`src/rtl/reset_sequencer.sv`:
```
// reset_sequencer: orders reset release for the mixed-signal datapath
// (ADC clock generator -> DSP -> core) with programmable hold times,
// waits for ADC clock-ready with a timeout, then supervises ADC lock.
//
// state     | meaning
// ----------+-----------------------------------------------------------
// ADC_HOLD  | all resets asserted, counting the ADC hold time
// LOCK_WAIT | ADC released, waiting for adc_ready (optional timeout)
// DSP_HOLD  | ADC running, DSP and core still in reset, counting
// CORE_HOLD | DSP released, core still in reset, counting
// RUN       | all resets released, done asserted, lock supervised
// FAIL      | sticky failure, all resets asserted, fail_code valid
module reset_sequencer #(
  parameter int CNT_W = 16
) (
  input  logic             clock,
  input  logic             reset,
  input  logic             soft_reset_req,
  input  logic [CNT_W-1:0] cfg_adc_dly,
  input  logic [CNT_W-1:0] cfg_dsp_dly,
  input  logic [CNT_W-1:0] cfg_core_dly,
  input  logic [CNT_W-1:0] cfg_lock_timeout,
  input  logic             adc_ready,
  output logic             adc_reset_out,
  output logic             dsp_reset_out,
  output logic             core_reset_out,
  output logic             done,
  output logic             fail,
  output logic [1:0]       fail_code,
  output logic [2:0]       state_o
);

  typedef enum logic [2:0] {
    ADC_HOLD  = 3'd0,
    LOCK_WAIT = 3'd1,
    DSP_HOLD  = 3'd2,
    CORE_HOLD = 3'd3,
    RUN       = 3'd4,
    FAIL      = 3'd5
  } state_t;

  localparam logic [1:0] CODE_NONE    = 2'b00;
  localparam logic [1:0] CODE_TIMEOUT = 2'b01;
  localparam logic [1:0] CODE_LOST    = 2'b10;

  state_t           state, state_nxt;
  logic [CNT_W-1:0] cnt, cnt_nxt;
  // first_cycle marks the first cycle spent in a state; the counter is
  // (re)loaded from the config input in that cycle, so later config
  // changes are ignored until the next entry.
  logic             first_cycle, first_nxt;
  logic [1:0]       fail_code_nxt;
  logic [CNT_W-1:0] hold_cfg, hold_cnt, lock_cnt;

  // Select this stage's hold length; a zero delay still lasts one cycle.
  always_comb begin
    hold_cfg = cfg_adc_dly;
    case (state)
      DSP_HOLD:  hold_cfg = cfg_dsp_dly;
      CORE_HOLD: hold_cfg = cfg_core_dly;
      default:   hold_cfg = cfg_adc_dly;
    endcase
    if (hold_cfg == '0) hold_cfg = CNT_W'(1);
    hold_cnt = first_cycle ? hold_cfg : cnt;
    lock_cnt = first_cycle ? cfg_lock_timeout : cnt;
  end

  // Next-state logic: soft reset, then lock loss/timeout, then expiry/ready.
  always_comb begin
    state_nxt     = state;
    cnt_nxt       = cnt;
    first_nxt     = 1'b0;
    fail_code_nxt = fail_code;
    case (state)
      ADC_HOLD: begin
        if (hold_cnt == CNT_W'(1)) begin
          state_nxt = LOCK_WAIT;
          first_nxt = 1'b1;
        end else begin
          cnt_nxt = hold_cnt - CNT_W'(1);
        end
      end
      LOCK_WAIT: begin
        // A zero timeout leaves the count parked at 0: wait forever.
        if (adc_ready) begin
          state_nxt = DSP_HOLD;
          first_nxt = 1'b1;
        end else if (lock_cnt == CNT_W'(1)) begin
          state_nxt     = FAIL;
          fail_code_nxt = CODE_TIMEOUT;
        end else if (lock_cnt != '0) begin
          cnt_nxt = lock_cnt - CNT_W'(1);
        end else begin
          cnt_nxt = '0;
        end
      end
      DSP_HOLD, CORE_HOLD: begin
        if (!adc_ready) begin
          state_nxt     = FAIL;
          fail_code_nxt = CODE_LOST;
        end else if (hold_cnt == CNT_W'(1)) begin
          state_nxt = (state == DSP_HOLD) ? CORE_HOLD : RUN;
          first_nxt = 1'b1;
        end else begin
          cnt_nxt = hold_cnt - CNT_W'(1);
        end
      end
      RUN: begin
        if (!adc_ready) begin
          state_nxt     = FAIL;
          fail_code_nxt = CODE_LOST;
        end
      end
      FAIL: state_nxt = FAIL;
      default: begin
        state_nxt = ADC_HOLD;
        first_nxt = 1'b1;
      end
    endcase
    if (soft_reset_req) begin
      state_nxt     = ADC_HOLD;
      first_nxt     = 1'b1;
      cnt_nxt       = '0;
      fail_code_nxt = CODE_NONE;
    end
  end

  // State, counter and failure code registers with synchronous reset.
  always_ff @(posedge clock) begin
    if (reset) begin
      state       <= ADC_HOLD;
      cnt         <= '0;
      first_cycle <= 1'b1;
      fail_code   <= CODE_NONE;
    end else begin
      state       <= state_nxt;
      cnt         <= cnt_nxt;
      first_cycle <= first_nxt;
      fail_code   <= fail_code_nxt;
    end
  end

  // Moore output decode from the registered state.
  always_comb begin
    adc_reset_out  = 1'b1;
    dsp_reset_out  = 1'b1;
    core_reset_out = 1'b1;
    done           = 1'b0;
    fail           = 1'b0;
    case (state)
      LOCK_WAIT, DSP_HOLD: adc_reset_out = 1'b0;
      CORE_HOLD: begin
        adc_reset_out = 1'b0;
        dsp_reset_out = 1'b0;
      end
      RUN: begin
        adc_reset_out  = 1'b0;
        dsp_reset_out  = 1'b0;
        core_reset_out = 1'b0;
        done           = 1'b1;
      end
      FAIL: fail = 1'b1;
      default: ;
    endcase
  end

  assign state_o = state;

endmodule

```
`config.mk`:
```
export PLATFORM = asap7
export DESIGN_NAME = reset_sequencer
export DESIGN_NICKNAME = d
export VERILOG_FILES = /design/src/rtl/reset_sequencer.sv
export SDC_FILE = /design/constraint.sdc
export NUM_CORES = 1
export LEC_CHECK = 0
export ABC_CLOCK_PERIOD_IN_PS = 1160
export BUFFER_PORTS_ARGS = -buffer_cell BUFx3_ASAP7_75t_R
export CORE_ASPECT_RATIO = 0.5
export CORE_MARGIN = 2
export CORE_UTILIZATION = 40
export CORNER = TC
export CTS_BUF_LIST = BUFx8_ASAP7_75t_R
export CTS_CLUSTER_DIAMETER = 15
export CTS_CLUSTER_SIZE = 14
export DETAILED_ROUTE_END_ITERATION = 16
export SYNTH_ARGS = -nofsm -noshare
export SYNTH_HDL_FRONTEND = slang
export SYNTH_SLANG_ARGS = --single-unit
```
`constraint.sdc`:
```
# times in ps, capacitances in fF
create_clock -name clock -period 1160 [get_ports clock]
set_clock_uncertainty 10 [all_clocks]
set_input_delay 116 -clock clock [delete_from_list [all_inputs] [get_ports clock]]
set_output_delay 116 -clock clock [all_outputs]
set_load 1 [all_outputs]
```
==> qor.csv, run 1 <==
metric,value,unit
yosys_warnings,1,
critPathLaunchType,register,
endpoint_kind,register,
rsz0062_at_grt,no,
synth_nets,471,
grt_max_degree,45,
fmax,1.636,GHz
status,finished clean,
drtIter0Drc,67,
dieWidth,18.95,um
vias_per_cell,7.765,
layout_commonest_cell,BUFx3,
place.gp.congestion,0.5662,
die_area,217.5,um2
rr_endpoint,cnt[15],
synth_cells,403,
syn2layout_area_growth,14.05,%
r2r_slack,549,ps
start_util,41.31,%
setup-violations-final,0,
yosys-top-cells-area,"DFFHQNx1, AO21x1, AND2x2, OA211x2, NAND2x1",
synth_flop_cell,DFFHQNx1,
stdcell_count,510,
placed_area,50.40,um2
boundaryPins,78,
grt_pass1_wl,1896,um
cts_hold_buf,0,
first_pass_iters,4,
r2r_cells,11,
power.density,1448,nW/um2
critPathLaunch,first_cycle,
cts-resized-gates,0,
crit_path_cell_trace,"BUFx3, INVx2, OA211x2, AOI221x1, NAND2x1, OR5x1, NOR3x1, OA22x2, INVx1, OA21x2, OA31x2",
wl_per_cell,2.402,um
syn_area,44.72,um2
ys_seq_elements,22,
worst-slew-pin-transition,180.4,ps
fillCellCount,613,
htree_levels,1,
finalCritPeriodShare,52.69,%
fin_area,51.00,um2
synth_top_cell_by_area,DFFHQNx1,
yosysSeqAreaShare,14.35,%
place_inst,506,
via_count,3960,
hpwl,962.3,um
async_flop_share,0,%
port_buffers,77,
drive_gt1_share,46.05,%
grt-ovfl-total,0,
drtAntennaViolNets,0,
cts_sinks,22,
cts_buffer_depth,2,
ir_drop,0.5196,mV
fp.dieH,11.48,um
post_cts.repair.setup_buffers,0,
coreArea,108.3,um2
leakage,45.26,nW
cp.arrival,645,ps
drc_errors,0,
clk_pin_slew,18,ps
hold_viol_final,0,
cts_tree,done,
yosysUniqueCellTypes,42,
crit_slowest_cell,INVx2,
path_class,reg -> reg,
cpPeakStageDelay,83,ps
clk_latency,47,ps
r2r-start,first_cycle,
min_period,611.2,ps
final_nets,525,
placementRows,27,
crit_required,1194,ps
critPathMaxFanout,44,
antenna_cells,0,
grt_pass1_vias,3589,
grt_usage,6.589,%
wl,1225,um
numCtsBuffers,3,
hold_path_class,reg -> reg,
maxCapViolations,0,
finalMaxSlewViolations,0,
synth_top_cell_area_share,14.35,%
fin_hold_ws,57.13,ps
syn_area_per_cell,0.1110,um2
setup_tns,0,ps
slew_headroom,43.63,%
layout_common_cells,"BUFx3, AO21x1, AND2x2",
cts_root_buf,BUFx8,
crit_end,cnt[15],
cells by family after synthesis:
logic type,share of synthesized area (%)
buf+inv,9.651
simple gates,28.89
fa+ha+maj,0.2934
compound gates,38.93
xor+xnor,7.890
flops,14.35
per-stage QoR:
stage / power (mW) / worst slack (ps) / utilization, %
floorplan: 0.04948 / 726.9 / -
global placement: 0.05671 / 561.7 / 46.56
detailed placement: 0.05665 / 557.1 / 46.56
CTS: 0.07391 / 552.5 / 47.11
global route: 0.07610 / 524.2 / 47.11
finish: 0.07383 / 548.8 / 47.11
registers in the layout, summed over array words and instances (netlist names):
name,cells
cnt,16
fail_code,2
first_cycle,1
state_o,3
layer usage:
metal / vias up / wire length, um / track usage [%]
M7: - / 0 / 0
M3: 284 / 488 / 11.00
M1: 1552 / - / -
M4: 42 / 157 / 3.122
M5: 0 / 51 / 1.847
M2: 2082 / 528 / 16.24
M6: 0 / 0 / 0
cell type report:
type	instances	area, um2	area share, %
repair buffers	78	6.823	13.38
multi-input cells	318	33.99	66.64
well taps	54	1.575	3.087
inverters	34	1.604	3.145
clock buffers	3	0.5249	1.029
flip-flops and latches	22	6.415	12.58
clock inverters	1	0.07290	0.1429
worst max-delay path: cells and delay by family, from the launching register on:
family                 cells  cell delay, ps
AOI/OAI and AO/OA          5             231
and+or+nand+nor            3              92
buffers and inverters      3             212
DFF                        1              51
where the power goes:
group	switching (mW)	internal (mW)	total, mW
Combinational	0.0138	0.0179	0.0318
Sequential	0.000561	0.0237	0.0242
Clock	0.00858	0.00921	0.0178
Total	0.0230	0.0508	0.0738
worst min-delay path by stage:
stage,from,end,slack (ps),depth (start not counted)
2_1_floorplan,cnt[13],cnt[13],51,1
4_1_cts,cnt[13],cnt[13],57,1
5_1_grt,cnt[13],cnt[13],59,1
6_report,cnt[7],cnt[7],57,2
3_3_place_gp,cnt[13],cnt[13],56,1
3_5_place_dp,cnt[13],cnt[13],56,1
cells in the mapped netlist, types with 10 or more instances:
cell,instances
AO21x1,52
AND2x2,34
XNOR2x2,16
DFFHQNx1,22
AND4x1,14
AO221x1,10
NAND2x1,32
OR2x2,10
OA211x2,25
OR3x1,14
INVx1,30
BUFx2,14
AOI21x1,16
AND3x1,15
OA21x2,24
Note: power is estimated with default switching activity, not from simulation.
==> inputs of run 2 (changes only) <==
- ABC_CLOCK_PERIOD_IN_PS: 1160 -> 545
- PLACE_DENSITY: unset -> 0.65
- clock period: 1160 -> 545 ps (I/O delays scaled with it)
==> qor.csv, run 2 (synthesis gave the netlist of run 1 again) <==
metric,value,unit
slew_headroom,60.39,%
grt_busiest_layer,M2,
placementRows,27,
fp.dieH,11.48,um
crit_required,577,ps
clk_pin_slew,18,ps
hold_path_class,in -> reg,
clk_latency,47,ps
seqPwrFrac,33.1,%
grt_usage,6.450,%
place.gp.congestion,0.5677,
status,finished clean,
htree_levels,1,
path_class,reg -> reg,
m3_usage,11.34,%
cp.arrival,518,ps
min_period,485.5,ps
first_pass_iters,4,
final_nets,530,
combPwrFrac,43.4,%
vias_per_cell,7.798,
finalCritPeriodShare,89.08,%
fin_area,51.50,um2
hold_viol_final,0,
setup_tns,0,ps
drive_gt1_share,46.64,%
drc_errors,0,
sw_frac_of_total,30.56,%
cts_hold_buf,0,
coreArea,108.3,um2
stdcell_count,515,
worst-slew-pin-transition,126.7,ps
drtAntennaViolNets,0,
power,155.9,uW
grt_max_degree,44,
port_buffers,77,
wl_per_cell,2.350,um
start_util,41.31,%
finalMaxSlewViolations,0,
grt_use_m4,2.395,%
cts_root_buf,BUFx8,
critPathLaunchType,register,
drtIter0Drc,69,
utilization,47.57,%
ir_drop,1.175,mV
layout_common_cells,"BUFx3, AO21x1, AND2x2",
syn2layout_area_growth,15.16,%
numCtsBuffers,3,
p_int,108.2,uW
grt-ovfl-total,0,
wl,1210,um
largest_reg_flops,16,
switchingPower,47.64,uW
cts-resized-gates,0,
layout_commonest_cell,BUFx3,
post_cts.repair.setup_buffers,0,
critPathMaxFanout,24,
cts_buffer_depth,2,
via_count,4016,
fmax,2.060,GHz
antenna_cells,0,
endpoint_kind,register,
place_inst,511,
cts_tree,done,
m2_usage,15.92,%
setup-violations-final,0,
hpwl,956,um
die_area,217.5,um2
fillCellCount,569,
placed_area,50.90,um2
leakage,46.43,nW
rsz0062_at_grt,no,
dieWidth,18.95,um
cts_sinks,22,
grt_pass1_wl,1881,um
power.density,3027,nW/um2
p_clk_share,23.5,%
maxCapViolations,0,
grt_pass1_vias,3578,
regMostFlops,cnt,
boundaryPins,78,
==> run 2: routing by layer <==
| layer | vias up | wire [um] |
|---|---|---|
| M1 | 1562 | - |
| M2 | 2114 | 509 |
| M3 | 289 | 516 |
| M4 | 51 | 132 |
| M5 | 0 | 52 |
| M6 | 0 | 0 |
| M7 | - | 0 |
==> run 2: per-stage QoR <==
stage          hold WS [ps]  worst slack, ps
2_1_floorplan         51.41            124.1
3_3_place_gp          55.74            70.22
3_5_place_dp          56.21            63.70
4_1_cts               36.38            62.31
5_1_grt               37.59            46.04
6_report              37.27            59.54
==> run 2: worst max-delay path, cell delays in order (launching register included) <==
cell and delay (ps):
DFFHQNx1 94, INVx3 48, AO21x1 37, OA211x2 38
OR5x1 49, OR3x1 36, NOR3x1 24, OA22x2 34
INVx1 39, OA21x2 40, OA31x2 26
==> run 2: final timing paths <==
| kind | to | slack (ps) | depth (start not counted) | start |
|---|---|---|---|---|
| hold / removal | fail_code[1] | 37 | 3 | soft_reset_req |
| hold reg to reg | cnt[13] | 57 | 1 | cnt[13] |
| setup reg to reg | cnt[15] | 60 | 10 | state_o[0] |
| setup / recovery | cnt[15] | 60 | 10 | state_o[0] |
==> run 2: final cells by class <==
cell class              instances  area, um2  area share, %
flip-flops and latches         22      6.415          12.46
inverters                      34      1.604          3.114
multi-input cells             318      33.99          66.00
repair buffers                 83      7.319          14.21
clock inverters                 1    0.07290         0.1416
well taps                      54      1.575          3.058
clock buffers                   3     0.5249          1.019
==> run 2: power groups by stage <==
stage / logic, mW / clock network (mW) / registers (mW)
2_1_floorplan: 0.0521 / 0 / 0.0531
3_3_place_gp: 0.0672 / 0 / 0.0533
3_5_place_dp: 0.0673 / 0 / 0.0533
4_1_cts: 0.0675 / 0.0370 / 0.0517
5_1_grt: 0.0704 / 0.0382 / 0.0516
6_report: 0.0677 / 0.0366 / 0.0516
==> inputs of run 3 (changes only) <==
- MAX_ROUTING_LAYER: unset -> M5
==> qor.csv, run 3 (synthesis gave the netlist of run 1 again) <==
metric,value,unit
wl,1201,um
cts-resized-gates,0,
finalCritPeriodShare,88.57,%
r2r_cells,10,
cp.depth,10,
wl_m2,484,um
grt_pass1_vias,3598,
cpPeakStageDelay,95,ps
layout_commonest_cell,BUFx3,
m3_usage,10.86,%
drtAntennaViolNets,0,
regMostFlops,cnt,
status,finished clean,
drc_errors,0,
combPwrFrac,43.3,%
holdPathStages,3,
r2r_slack,62,ps
place_ws,63.19,ps
drive_gt1_share,46.64,%
vias_per_cell,7.740,
syn2layout_area_growth,15.16,%
cts_hold_buf,0,
grt_busiest_layer,M2,
crit_path_cell_trace,"INVx3, AO21x1, OA211x2, OR5x1, OR3x1, NOR3x1, OA22x2, BUFx3, AO221x1, OA211x2",
start_util,41.31,%
dieWidth,18.95,um
numCtsBuffers,3,
ir_drop,1.199,mV
seqPwrFrac,32.9,%
placementRows,27,
p_clk_share,23.8,%
power.density,3039,nW/um2
drtIter0Drc,95,
crit_required,570,ps
m2_usage,15.31,%
largest_reg_flops,16,
setup_tns,0,ps
place.gp.congestion,0.6254,
switchingPower,48.29,uW
maxCapViolations,0,
slew_headroom,61.05,%
first_pass_iters,4,
coreArea,108.3,um2
cts_root_buf,BUFx8,
leakage,46.43,nW
placed_area,50.90,um2
wl_per_cell,2.332,um
boundaryPins,78,
crit_buf_inv,2,
clk_latency,47,ps
critPathMaxFanout,24,
cpMostUsedCell,OA211x2,
fmax,2.072,GHz
grt_max_degree,44,
htree_levels,1,
setup-violations-final,0,
critPathLaunchType,register,
m3_length,495,um
grt_usage,8.321,%
via_count,3986,
p_int,108.2,uW
fin_area,51.50,um2
antenna_cells,0,
grt_pass1_wl,1850,um
fin_hold_ws,35.75,ps
cts_sinks,22,
cts_tree,done,
post_cts.repair.setup_buffers,0,
grt_use_m4,2.998,%
path_class,reg -> reg,
hold_viol_final,0,
finalMaxSlewViolations,0,
hpwl,960.1,um
final_nets,530,
hold_path_class,in -> reg,
grt-ovfl-total,0,
min_period,482.7,ps
die_area,217.5,um2
clk_pin_slew,19,ps
sw_frac_of_total,30.86,%
cts_buffer_depth,2,
power,156.5,uW
crit_slowest_cell,DFFHQNx1,
setup_ws,62.30,ps
rsz0062_at_grt,no,
layout_common_cells,"BUFx3, AO21x1, AND2x2",
cp_top_family,compound AO/OA/AOI/OAI gates,
endpoint_kind,register,
cp.arrival,507,ps
worst-slew-pin-transition,124.7,ps
dr_wl_m4,156,um
fillCellCount,600,
fp.dieH,11.48,um
port_buffers,77,
## run 3: cell counts in the layout (fill, tap and decap cells not counted)
Identical to the previous run, type by type.
## run 3: layer usage
metal	up-vias	part of all wire, %
M5	0	5.4
M6	0	0
M2	2103	40
M3	268	41
M7	-	0
M4	53	13
M1	1562	-
## run 3: per-stage QoR
stage	utilization, %	instances
global route	47.57	515
floorplan	-	403
detailed placement	47.02	511
finish	47.57	515
CTS	47.57	515
global placement	47.02	511
## run 3: power groups by stage
stage	Clock, mW	Sequential (mW)	Combinational [mW]
after floorplan	0	0.0531	0.0521
after global placement	0	0.0533	0.0672
after detailed placement	0	0.0533	0.0673
after CTS	0.0370	0.0517	0.0675
after global routing	0.0382	0.0517	0.0705
final	0.0372	0.0516	0.0677
## run 3: final cells by class
type	count	area [um2]	share of cell area (%)
clock inverters	1	0.07290	0.1416
repair buffers	83	7.319	14.21
multi-input cells	318	33.99	66.00
clock buffers	3	0.5249	1.019
flip-flops and latches	22	6.415	12.46
inverters	34	1.604	3.114
well taps	54	1.575	3.058
## run 3: worst paths after layout
check | startpoint | endpoint
setup / recovery | state_o[0] | cnt[0]
hold / removal | soft_reset_req | fail_code[1]
hold reg to reg | cnt[13] | cnt[13]
setup reg to reg | state_o[0] | cnt[0]
## run 3: tightest hold or removal path, delay by kind of cell
kind / cells / cell delay [ps]
AND/OR/NAND/NOR: 2 / 38
buffers and inverters: 1 / 13
